**config.mk**
```make
export PLATFORM = ihp-sg13g2
export DESIGN_NAME = mult_accum_stage
export DESIGN_NICKNAME = d
export VERILOG_FILES = /design/src/rtl/mult_pkg.sv /design/src/rtl/mult_accum_stage.sv
export SDC_FILE = /design/constraint.sdc
export NUM_CORES = 1
export LEC_CHECK = 0
export ABC_AREA = 1
export BUFFER_PORTS_ARGS = -buffer_cell sg13g2_buf_2
export CAP_MARGIN = 20
export CORE_UTILIZATION = 50
export DETAILED_ROUTE_END_ITERATION = 8
export PLACE_DENSITY = 0.7
export SYNTH_ARGS = -nofsm -noshare
export SYNTH_HDL_FRONTEND = slang
export SYNTH_SLANG_ARGS = --single-unit
```
**constraint.sdc**
```tcl
create_clock -name clk -period 3.2 [get_ports clk]
set_input_delay 0.48 -clock clk [delete_from_list [all_inputs] [get_ports clk]]
set_output_delay 0.48 -clock clk [all_outputs]
set_load 0.02 [all_outputs]
```
**src/rtl/mult_pkg.sv**
```systemverilog
// rtl/mult_pkg.sv - shared types and limits for the multiply-accumulate stage
//
// Purpose : FSM state encoding, product width and legal parameter limits
//           used by mult_accum_stage.
// Ports   : none (package).

package mult_pkg;

  // Width of the unsigned product delivered by the upstream 4x4 multiplier.
  localparam int P_W = 8;

  // Legal parameter ranges for mult_accum_stage.
  localparam int LEN_MIN   = 1;
  localparam int LEN_MAX   = 16;
  localparam int ACC_W_MIN = 8;
  localparam int ACC_W_MAX = 16;

  // IDLE: no product collected; ACC: partial sum in progress; HOLD: result presented.
  typedef enum logic [1:0] {
    IDLE = 2'd0,
    ACC  = 2'd1,
    HOLD = 2'd2
  } state_t;

endpackage : mult_pkg

```
**src/rtl/mult_accum_stage.sv**
```systemverilog
// rtl/mult_accum_stage.sv - sums LEN unsigned products and presents the result
//
// Purpose : Accumulates LEN products from the upstream array multiplier,
//           then holds the result until the downstream consumer takes it.
//           Build option MULT_ACCUM_SAT_EN: when defined the accumulator
//           saturates at all-ones instead of wrapping; ovf is the same in
//           both builds.
// Ports   : clk        - clock, rising edge
//           rst        - synchronous active-high reset
//           clr        - synchronous flush of the partial sum / held result
//           p          - unsigned product (P_W bits)
//           in_valid   - p is valid
//           in_ready   - stage accepts p (high in IDLE and ACC)
//           sum        - result (ACC_W bits), zero outside HOLD
//           out_valid  - sum is valid (HOLD)
//           out_ready  - downstream accepts sum
//           ovf        - an addition carried out of ACC_W for this result

module mult_accum_stage
  import mult_pkg::*;
#(
  parameter int LEN   = 4,
  parameter int ACC_W = 12
) (
  input  logic             clk,
  input  logic             rst,
  input  logic             clr,
  input  logic [P_W-1:0]   p,
  input  logic             in_valid,
  output logic             in_ready,
  output logic [ACC_W-1:0] sum,
  output logic             out_valid,
  input  logic             out_ready,
  output logic             ovf
);

  localparam int CNT_W = $clog2(LEN + 1);
  localparam int ADD_W = ACC_W + 1;

  state_t           state_q, state_d;
  logic [ACC_W-1:0] acc_q, acc_d;
  logic [CNT_W-1:0] cnt_q, cnt_d;
  logic             ovf_q, ovf_d;

  logic             accept;
  logic [ADD_W-1:0] add_full;
  logic             carry;
  logic [ACC_W-1:0] acc_next_sum;
  logic [CNT_W-1:0] cnt_inc;

  assign in_ready  = (state_q != HOLD);
  assign accept    = in_valid && in_ready;
  assign out_valid = (state_q == HOLD);
  assign sum       = (state_q == HOLD) ? acc_q : '0;
  assign ovf       = ovf_q;

  // One extra bit captures the carry out of the accumulator width.
  assign add_full = ADD_W'(acc_q) + ADD_W'(p);
  assign carry    = add_full[ACC_W];
  assign cnt_inc  = cnt_q + CNT_W'(1);

`ifdef MULT_ACCUM_SAT_EN
  assign acc_next_sum = carry ? '1 : add_full[ACC_W-1:0];
`else
  assign acc_next_sum = add_full[ACC_W-1:0];
`endif

  always_comb begin
    state_d = state_q;
    acc_d   = acc_q;
    cnt_d   = cnt_q;
    ovf_d   = ovf_q;

    // clr wins over both accept and out_ready.
    if (clr) begin
      state_d = IDLE;
      acc_d   = '0;
      cnt_d   = '0;
      ovf_d   = 1'b0;
    end else begin
      unique case (state_q)
        IDLE: begin
          if (accept) begin
            // p is never wider than ACC_W, so the first load cannot overflow.
            acc_d   = ACC_W'(p);
            cnt_d   = CNT_W'(1);
            state_d = (LEN == 1) ? HOLD : ACC;
          end
        end
        ACC: begin
          if (accept) begin
            acc_d = acc_next_sum;
            cnt_d = cnt_inc;
            ovf_d = ovf_q | carry;
            if (cnt_inc == CNT_W'(LEN)) begin
              state_d = HOLD;
            end
          end
        end
        HOLD: begin
          if (out_ready) begin
            state_d = IDLE;
            acc_d   = '0;
            cnt_d   = '0;
            ovf_d   = 1'b0;
          end
        end
        default: begin
          state_d = IDLE;
          acc_d   = '0;
          cnt_d   = '0;
          ovf_d   = 1'b0;
        end
      endcase
    end
  end

  always_ff @(posedge clk) begin
    if (rst) begin
      state_q <= IDLE;
      acc_q   <= '0;
      cnt_q   <= '0;
      ovf_q   <= 1'b0;
    end else begin
      state_q <= state_d;
      acc_q   <= acc_d;
      cnt_q   <= cnt_d;
      ovf_q   <= ovf_d;
    end
  end

endmodule : mult_accum_stage

```
==> results by group, run 1 <==
Finish
  – Antenna cells: 0
  – Final #Nets: 243
  – Fin util: 0.623
  – Non-filler instance count after layout: 230
  – Final Instance Area: ~0.0027 mm^2
  – Layout area overhead: 19.4%
  – Share of cells above drive strength 1: 0.165

STA
  – Clk_skew: 0.00938 ns
  – Max-slew headroom: 0.862
  – Slew @ Worst Pin: between 0.3 and 0.4 ns
  – Final setup vio count: 0
  – Crit share post-route: 0.556
  – Max Clk Rate: around 560 MHz
  – RSZ-0062 raised after global routing: false
  – Fin Setup TNS: 0 ns
  – Final slew viol count: 0
  – Max-fanout violation count: 0
  – Setup slack after layout: 1.42 ns
  – Period minus WS final: roughly 1.8 ns
  – Final hold violations: 0
  – Worst Hold Slack: between 0.2 and 0.3 ns

Logic synthesis
  – Register area share after synthesis: 0.397
  – Synth top area share: 0.397
  – FF+latch count, synth: 18
  – Synth top area cells: dfrbpq_1 (40%), nand2_1 (8.8%), a21oi_1 (8.6%)
  – Leading area contributor after synthesis: dfrbpq_1
  – Unique masters post-synth: 22
  – Mapped cell area: around 0.0022 mm^2
  – Post-synth top cells: inv_1 (29), nand2_1 (27), nor2_1 (24)
  – Avg Inst Size Synth: roughly 13 um^2
  – Post-synthesis instance total: approximately 180
  – Most frequent cell after synthesis: inv_1
  – Prevailing post-synth register cell: dfrbpq_1
  – Synth Warn #: 1

Critical path
  – Crit path largest cell delay: between 0.15 and 0.2 ns
  – Crit path from: p[0]
  – CP required: about 3.3 ns
  – RR Startpoint: acc_q[0]$_SDFFE_PP0P_
  – Crit path max-delay cell type: o21ai_1
  – CP arrival: 1.85 ns
  – Max FO, Critical Path: 4
  – Setup CP Type: in -> reg
  – CP cell instances: buf_2, nand2_2, o21ai_1, nand2_2, nand3_1, nand3_1, nand2_2, nand3_1, nand2_2, nand3_1, nor2b_2, nand3_1, nand2b_1, a21oi_2
  – Startpoint Class: input pin
  – Worst reg2reg path depth: 13
  – Worst path most repeated cell: nand3_1
  – Critical path capture point type: register

Route
  – Number of nets with antenna violations after routing: 0
  – WL/cell: roughly 20 um
  – WL Metal3: between 1500 and 2000 um
  – Drt first-iter violations: 70
  – DR pass1 iterations: 4
  – Final wirelength: between 4000 and 5000 um
  – Metal4 wire length: around 250 um
  – DRT Metal2 WL: 2480 um
  – DR vias: about 1,300
  – Via density: around 5.5
  – DRC Markers: 0

Power
  – Leakage power: 106 nW
  – Peak supply drop: 2.13 mV
  – Power Total: between 0.4 and 0.5 mW
  – Cell Pwr Density: about 170 mW/mm^2

Clock tree
  – CTS Sinks: 18
  – Post-CTS Hold Buffers: 0
  – Clock Tree Buf Depth: 2
  – Clk Latency, worst-skew pair: approximately 0.20 ns
  – H-tree depth: 2
  – Clock tree from TritonCTS: done
  – Clock transition at path regs: 0.06 ns
  – CTS Root Cell: buf_2
  – Total CTS buffers: 5
  – Post-CTS sizing: 0
  – Post-CTS Setup Inserts: 0

Global routing
  – Pin count of the biggest net entering global routing: 9
  – First-pass GRT wire length: 7400 um
  – Vias in the first global route: around 1,200
  – Total global-route track usage: 0.0650
  – Antenna violations before repair: 0
  – Total overflow reported by the global router: 0

Place
  – DP Area: 0.00260 mm^2
  – IO Port Bufs: 27
  – Dpl hpwl: 3690 um
  – Dpl ws: 1.24 ns
  – Post-Place Cells: around 220
  – Final Wtd Congestion: approximately 0.47

Die
  – Core ar.: about 0.0043 mm^2
  – Row Count: 17
  – DIE WIDTH: ~100 um
  – Starting Density: 0.522
  – Die height: approximately 100 um
  – Die Area: between 0.01 and 0.015 mm^2
  – N_taps: 0
  – I/O pin count: 28

Hold path
  – Hold path cells: 2
  – Class of the worst hold path: reg -> reg
  – Hold Path Origin: cnt_q[1]$_SDFFE_PP0P_

Run
  – Maxcap violations: 0

Status
  – Status: completed
-- cells by family after synthesis --
group | share of synthesized area
xor+xnor | 0.0131
buf+inv | 0.0874
compound gates | 0.190
flops | 0.397
other cells | 0.00327
simple gates | 0.310
-- power breakdown --
| group | internal, mW | switching, mW | total (mW) |
|---|---|---|---|
| clock network | 0.0330 | 0.0533 | 0.0864 |
| registers | 0.308 | 0.00248 | 0.311 |
| logic | 0.0167 | 0.0280 | 0.0447 |
| total | 0.358 | 0.0837 | 0.442 |
-- sequential cells by signal, indices dropped and copies added, names as in the netlist --
register	cells
acc_q	12
cnt_q	3
ovf	1
state_q	2
-- worst max-delay path, delay by kind of cell --
family | cells | cell delay, ns
AO/OA/AOI/OAI | 2 | 0.25
buffers and inverters | 1 | 0.07
AND/OR/NAND/NOR | 11 | 1.06
-- metal layers --
layer | global-route usage | share of wire
Metal2 | 0.178 | 0.55
Metal4 | 0 | 0.055
Metal3 | 0.0933 | 0.40
Metal5 | 0 | 0
-- final timing paths --
check                                to  slack [ns]
setup reg to reg       ovf$_SDFFE_PP0P_        1.59
setup / recovery       ovf$_SDFFE_PP0P_        1.42
hold reg to reg   cnt_q[1]$_SDFFE_PP0P_        0.29
hold / removal    cnt_q[1]$_SDFFE_PP0P_        0.29
-- cell type report --
| class | count | area [um^2] |
|---|---|---|
| clock buffers | 5 | 45.4 |
| clock inverters | 2 | 10.9 |
| fillers | 257 | 1600 |
| inverters | 29 | 158 |
| multi-input cells | 125 | 1140 |
| flip-flops and latches | 18 | 882 |
| tie cells | 18 | 131 |
| repair buffers | 33 | 288 |
-- placed cells by master, fill, tap and decap left out, types with 7 or more instances in the layout --
cell,netlist,layout
nor2_1,24,24
nand2_1,27,27
a21oi_1,21,21
inv_1,29,31
o21ai_1,7,7
tiehi,1,18
nand3_1,13,13
buf_2,0,32
dfrbpq_1,18,18
a221oi_1,8,8
(Power assumes the default switching activity.)
==> run 2, diff against run 1 <==
--- a/config.mk
+++ b/config.mk
@@ -10,7 +10,7 @@
 export CAP_MARGIN = 20
 export CORE_UTILIZATION = 50
 export DETAILED_ROUTE_END_ITERATION = 8
-export PLACE_DENSITY = 0.7
+export PLACE_DENSITY = 0.73
 export SYNTH_ARGS = -nofsm -noshare
 export SYNTH_HDL_FRONTEND = slang
 export SYNTH_SLANG_ARGS = --single-unit
==> constraint.sdc (replaced) <==
create_clock -name clk -period 1.6 [get_ports clk]
set_input_delay 0.24 -clock clk [delete_from_list [all_inputs] [get_ports clk]]
set_output_delay 0.24 -clock clk [all_outputs]
set_load 0.02 [all_outputs]
==> run 2 against run 1 <==
- total power is 100% higher
- worst hold slack worse by 0.042 ns
- die area unchanged
- global-route usage is essentially flat
- flip-flop and latch count is the same
- count of clock-buffer cells in the layout stayed put
- sequential power up 100%
- combinational power grew 110%
- critical path type is now reg -> reg
==> results by group, run 2 (synthesis results as in run 1) <==
Status
  – Status: completed

STA
  – Max-fanout violation count: 0
  – Final setup vio count: 0
  – Max Clk Rate: around 680 MHz
  – Setup slack after layout: between 0.1 and 0.15 ns
  – Final slew viol count: 0
  – Crit share post-route: 0.921
  – Max-slew headroom: 0.896
  – Clk_skew: between 0.004 and 0.005 ns
  – Final hold violations: 0
  – Period minus WS final: ~1.5 ns
  – Worst Hold Slack: around 0.25 ns
  – Slew @ Worst Pin: roughly 0.26 ns

Critical path
  – Max FO, Critical Path: 3
  – Crit path max-delay cell type: dfrbpq_1
  – Setup slack, reg-to-reg: between 0.1 and 0.15 ns
  – CP cell instances: nand2_2, o21ai_1, nand2_2, nand3_1, nand3_1, nand2_2, nand3_1, nand2_2, nand3_1, nor2b_2, nand3_1, nand2b_1, a21oi_2
  – RR Startpoint: acc_q[0]$_SDFFE_PP0P_
  – Critical path capture point type: register
  – Crit path from: acc_q[0]$_SDFFE_PP0P_
  – CP required: between 1.5 and 2 ns
  – CP arrival: 1.55 ns
  – Crit path largest cell delay: around 0.20 ns
  – Worst path most repeated cell: nand3_1
  – Startpoint Class: register
  – Setup CP Type: reg -> reg
  – Crit path max-delay family: simple AND/OR/NAND/NOR gates
  – Buf/Inv on CP: 0

Global routing
  – First-pass GRT wire length: 7520 um
  – Total overflow reported by the global router: 0
  – Total global-route track usage: 0.0651
  – Pin count of the biggest net entering global routing: 9
  – Vias in the first global route: around 1,300
  – Antenna violations before repair: 0

Finish
  – Fin util: 0.641
  – Most common cell after layout, fill and taps aside: buf_2
  – Fillcell total: 240
  – Multi-input gate area: 0.00114 mm^2
  – Largest regs: acc_q x12, cnt_q x3, state_q x2
  – Layout area overhead: 22.9%
  – Largest register FFs: 12
  – Commonest non-fill, non-tap cells in the layout: buf_2 (32), inv_1 (31), nand2_1 (27)
  – Share of cells above drive strength 1: 0.167
  – Antenna cells: 0
  – Reg with most FFs: acc_q
  – Non-filler instance count after layout: 240
  – Final #Nets: between 200 and 300
  – Register area: between 800 and 900 um^2

Die
  – Die Area: 0.0103 mm^2
  – Row Count: 17
  – N_taps: 0
  – DIE WIDTH: approximately 100 um
  – Starting Density: 0.522
  – I/O pin count: 28
  – Die height: 102 um
  – Core ar.: between 0.004 and 0.005 mm^2

Clock tree
  – Clock tree from TritonCTS: done
  – CTS Sinks: 18
  – Post-CTS Hold Buffers: 0
  – Clock Tree Buf Depth: 2
  – CTS Root Cell: buf_2
  – Clock transition at path regs: approximately 0.060 ns
  – Clk Latency, worst-skew pair: ~0.20 ns
  – H-tree depth: 2
  – Total CTS buffers: 5

Place
  – Final Wtd Congestion: around 0.47
  – Post-Place Cells: 227
  – IO Port Bufs: 27
  – Dpl hpwl: ~3600 um
  – Dpl ws: -0.0388 ns

Route
  – DRC Markers: 0
  – DR pass1 iterations: 5
  – DR vias: 1,323
  – Number of nets with antenna violations after routing: 0
  – Drt first-iter violations: 97
  – Via density: ~5.5
  – WL/cell: about 19 um
  – Final wirelength: between 4000 and 5000 um

Power
  – Leakage power: about 100 nW
  – Cell Pwr Density: approximately 320 mW/mm^2
  – Power Total: ~0.89 mW
  – Peak supply drop: roughly 3.5 mV

Run
  – Maxcap violations: 0

Hold path
  – Hold Path Origin: p[0]
  – Class of the worst hold path: in -> reg
-- run 2: final timing paths --
check,end,cells past startpoint
max,ovf$_SDFFE_PP0P_,13
min reg2reg,cnt_q[1]$_SDFFE_PP0P_,2
max reg2reg,ovf$_SDFFE_PP0P_,13
min,acc_q[0]$_SDFFE_PP0P_,3
-- run 2: metrics by stage --
stage                     setup TNS (ns)  instance area, um^2
after floorplan                        0                 2340
after global placement                 0                 2630
after detailed placement         -0.0632                 2630
after CTS                              0                 2680
after global routing             -0.0136                 2730
final                                  0                 2730
-- run 2: power breakdown --
group          switching (mW)  internal [mW]
registers             0.00464          0.618
logic                  0.0572         0.0350
clock network           0.105         0.0659
total                   0.167          0.719
-- run 2: metal layers --
metal	global-route usage	routed length, um	part of all wire
Metal5	0	4	0.00089
Metal2	0.183	2500	0.56
Metal4	0.000939	210	0.047
Metal3	0.0898	1780	0.40
-- run 2: repair_timing --
item	CTS	global route
setup buffers	0	6
endpoints found under the setup margin	0	4
resized for setup	0	2
-- run 2: area by class of cell --
cell class / instances / share of cell area
Multi-Input combinational cell: 125 / 0.417
Timing Repair Buffer: 43 / 0.132
Inverter: 29 / 0.0578
Clock buffer: 5 / 0.0166
Clock inverter: 2 / 0.00399
Sequential cell: 18 / 0.324
Tie cell: 18 / 0.0479
-- run 2: worst reg2reg max path, stage delays in order (launching register included) --
cell and delay, ns:
dfrbpq_1 0.20, nand2_2 0.06, o21ai_1 0.13, nand2_2 0.08
nand3_1 0.06, nand3_1 0.12, nand2_2 0.06, nand3_1 0.11
nand2_2 0.05, nand3_1 0.10, nor2b_2 0.09, nand3_1 0.11
nand2b_1 0.12, a21oi_2 0.06
==> run 3, diff against run 2 <==
--- a/config.mk
+++ b/config.mk
@@ -5,10 +5,11 @@
 export SDC_FILE = /design/constraint.sdc
 export NUM_CORES = 1
 export LEC_CHECK = 0
-export ABC_AREA = 1
 export BUFFER_PORTS_ARGS = -buffer_cell sg13g2_buf_2
 export CAP_MARGIN = 20
-export CORE_UTILIZATION = 50
+export CELL_PAD_IN_SITES_DETAIL_PLACEMENT = 0
+export CELL_PAD_IN_SITES_GLOBAL_PLACEMENT = 1
+export CORE_UTILIZATION = 39
 export DETAILED_ROUTE_END_ITERATION = 8
 export PLACE_DENSITY = 0.73
 export SYNTH_ARGS = -nofsm -noshare
==> run 3 against run 2 <==
- synthesized cell count is 16% higher
- highest routed layer is now Metal4
- critical path type unchanged
- utilization fell by 16 points
- setup slack got worse by 0.0058 ns
- non-clock buffer count down 1
- sequential share of layout area down 4.0 points
- register-to-register slack about the same
==> results by group, run 3 <==
STA
  – Fin Setup TNS: 0 ns
  – Worst Hold Slack: between 0.2 and 0.3 ns
  – Max-slew headroom: 0.873
  – Crit share post-route: 0.925
  – Max-fanout violation count: 0
  – Final slew viol count: 0
  – Max Clk Rate: around 680 MHz
  – Final hold violations: 0
  – Period minus WS final: ~1.5 ns
  – Slew @ Worst Pin: about 0.32 ns
  – Final setup vio count: 0
  – RSZ-0062 raised after global routing: false
  – Clk_skew: 0.0113 ns

Hold path
  – Hold endpoint: acc_q[4]$_SDFFE_PP0P_
  – Class of the worst hold path: in -> reg
  – Hold path cells: 3
  – Hold Path Origin: p[4]

Route
  – Via density: 5.43
  – WL/cell: 20.4 um
  – Metal4 wire length: roughly 21 um
  – DRC Markers: 0
  – DRT Metal2 WL: around 3100 um
  – Final wirelength: around 5400 um
  – WL Metal3: between 2000 and 2500 um
  – Number of nets with antenna violations after routing: 0
  – DR pass1 iterations: 4
  – Drt first-iter violations: between 40 and 50
  – Uppermost layer routed: Metal4
  – DR vias: about 1,400

Finish
  – Largest register FFs: 12
  – Register area: approximately 900 um^2
  – Antenna cells: 0
  – Final #Nets: roughly 280
  – Fillcell total: between 400 and 500
  – Largest regs: acc_q x12, cnt_q x3, state_q x2
  – Layout area overhead: 18.2%
  – Multi-input gate area: around 0.0016 mm^2
  – Share of cells above drive strength 1: 0.160
  – Reg with most FFs: acc_q
  – Commonest non-fill, non-tap cells in the layout: nor2_1 (33), buf_2 (27), nand2_1 (20)
  – Most common cell after layout, fill and taps aside: nor2_1

Logic synthesis
  – Prevailing post-synth register cell: dfrbpq_1
  – Most frequent cell after synthesis: nor2_1
  – Post-synth top cells: nor2_1 (33), nand2_1 (20), o21ai_1 (19)
  – Register area share after synthesis: 0.335
  – Avg Inst Size Synth: 12.8 um^2
  – Compound-cell area share of the yosys netlist: 0.218
  – Main combinational cell family by area after synthesis: simple AND/OR/NAND/NOR gates
  – Synth top area cells: dfrbpq_1 (34%), nor2_1 (9.1%), o21ai_1 (6.6%)
  – Post-synthesis instance total: between 200 and 250
  – FF+latch count, synth: 18
  – Leading area contributor after synthesis: dfrbpq_1
  – Post-synthesis mux area share: 0.0214
  – Synth Warn #: 1
  – Unique masters post-synth: 30
  – Synth top area share: 0.335
  – Xor and xnor area share after synthesis: 0.0276
  – Mapped cell area: ~0.0026 mm^2
  – Simple-gate share of the synthesized area: 0.335

Die
  – Row Count: 21
  – Die Area: 0.0137 mm^2
  – Die height: around 120 um
  – DIE WIDTH: between 100 and 150 um
  – I/O pin count: 28
  – N_taps: 0
  – Core ar.: roughly 0.0065 mm^2
  – Starting Density: 0.406

Clock tree
  – Clk Latency, worst-skew pair: 0.19 ns
  – Clock transition at path regs: approximately 0.050 ns
  – Clock Tree Buf Depth: 2
  – Clock tree from TritonCTS: done
  – CTS Root Cell: buf_4
  – CTS Sinks: 18
  – Total CTS buffers: 5
  – H-tree depth: 2

Critical path
  – CP arrival: 1.55 ns
  – Startpoint Class: register
  – Critical path capture point type: register
  – Setup slack, reg-to-reg: 0.12 ns
  – Setup CP Type: reg -> reg
  – Worst reg2reg path depth: 9
  – CP required: roughly 1.7 ns
  – RR Startpoint: acc_q[3]$_SDFFE_PP0P_
  – R2r endpoint: acc_q[10]$_SDFFE_PP0P_
  – Max FO, Critical Path: 6

Global routing
  – Pin count of the biggest net entering global routing: 9
  – Vias in the first global route: ~1,500
  – First-pass GRT wire length: roughly 9000 um
  – Total overflow reported by the global router: 0
  – Total global-route track usage: 0.0574
  – Antenna violations before repair: 0

Power
  – Cell Pwr Density: 325 mW/mm^2
  – Leakage power: about 210 nW
  – Peak supply drop: ~4.6 mV

Place
  – Final Wtd Congestion: 0.452
  – Dpl hpwl: around 4300 um
  – IO Port Bufs: 27

Status
  – Status: completed

Run
  – Maxcap violations: 0
[run 3: cell types whose count changed after synthesis, moves of 7 or more]
cell     before  now
nand2_1      27   20
o21ai_1       7   19
nor2_1       24   33
and2_1        0   13
inv_1        29   12
a22oi_1       1   13
a21oi_1      21   14
[run 3: worst max-delay path by stage]
| stage | start | endpoint |
|---|---|---|
| 6_report | acc_q[3]$_SDFFE_PP0P_ | acc_q[10]$_SDFFE_PP0P_ |
| 5_1_grt | acc_q[3]$_SDFFE_PP0P_ | acc_q[10]$_SDFFE_PP0P_ |
| 4_1_cts | acc_q[1]$_SDFFE_PP0P_ | acc_q[10]$_SDFFE_PP0P_ |
| 3_5_place_dp | p[1] | acc_q[10]$_SDFFE_PP0P_ |
| 3_3_place_gp | p[1] | acc_q[5]$_SDFFE_PP0P_ |
| 2_1_floorplan | p[1] | acc_q[10]$_SDFFE_PP0P_ |
[run 3: where the power goes]
group / total, mW / internal, mW / switching [mW]
Clock: 0.232 / 0.119 / 0.114
Sequential: 0.651 / 0.635 / 0.0162
Combinational: 0.128 / 0.0524 / 0.0754
[run 3: layout make-up]
| type | instances | share of cell area |
|---|---|---|
| clock buffers | 5 | 0.0233 |
| tie cells | 18 | 0.0420 |
| clock inverters | 2 | 0.00350 |
| inverters | 12 | 0.0210 |
| repair buffers | 42 | 0.116 |
| flip-flops and latches | 18 | 0.284 |
| multi-input cells | 166 | 0.510 |
[run 3: metrics by stage]
step	instances	setup slack, ns	cell area (um^2)	utilization	power, mW
2_1_floorplan	222	0.197	2750	-	0.748
3_3_place_gp	254	0.0610	3000	0.464	0.785
3_5_place_dp	254	0.0122	3000	0.464	0.785
4_1_cts	261	0.0835	3090	0.476	1.02
5_1_grt	263	0.00192	3110	0.480	1.05
6_report	263	0.121	3110	0.480	1.01
[run 3: worst max-delay path: stages (launching register included)]
cell and delay (ns):
dfrbpq_1 0.24, nand2_1 0.08, a221oi_1 0.14, or4_1 0.17, a21oi_2 0.10, nor4_2 0.20, o21ai_1 0.11, buf_4 0.10
a21o_1 0.12, mux2_1 0.11
[run 3: logic make-up (layout without fill, tap and decap cells)]
kind of cell | count (synthesis) | count (layout)
and+or+nand+nor | 102 | 102
AOI/OAI and AO/OA | 56 | 56
buffers and inverters | 20 | 61
DFF | 18 | 18
xor gates and xnor gates | 5 | 5
muxes | 3 | 3
other | 1 | 18
[run 3: timing repair]
| item | in CTS | in global routing |
|---|---|---|
| hold buffers | 0 | 0 |
| resized for setup | 0 | 1 |
| setup buffers | 0 | 2 |
| endpoints found under the setup margin | 0 | 3 |
[run 3: metal layers]
metal | global-route usage | up-vias
Metal3 | 0.0896 | 4
Metal1 | - | 817
Metal2 | 0.147 | 606
Metal4 | 0 | 0
Metal5 | 0 | -
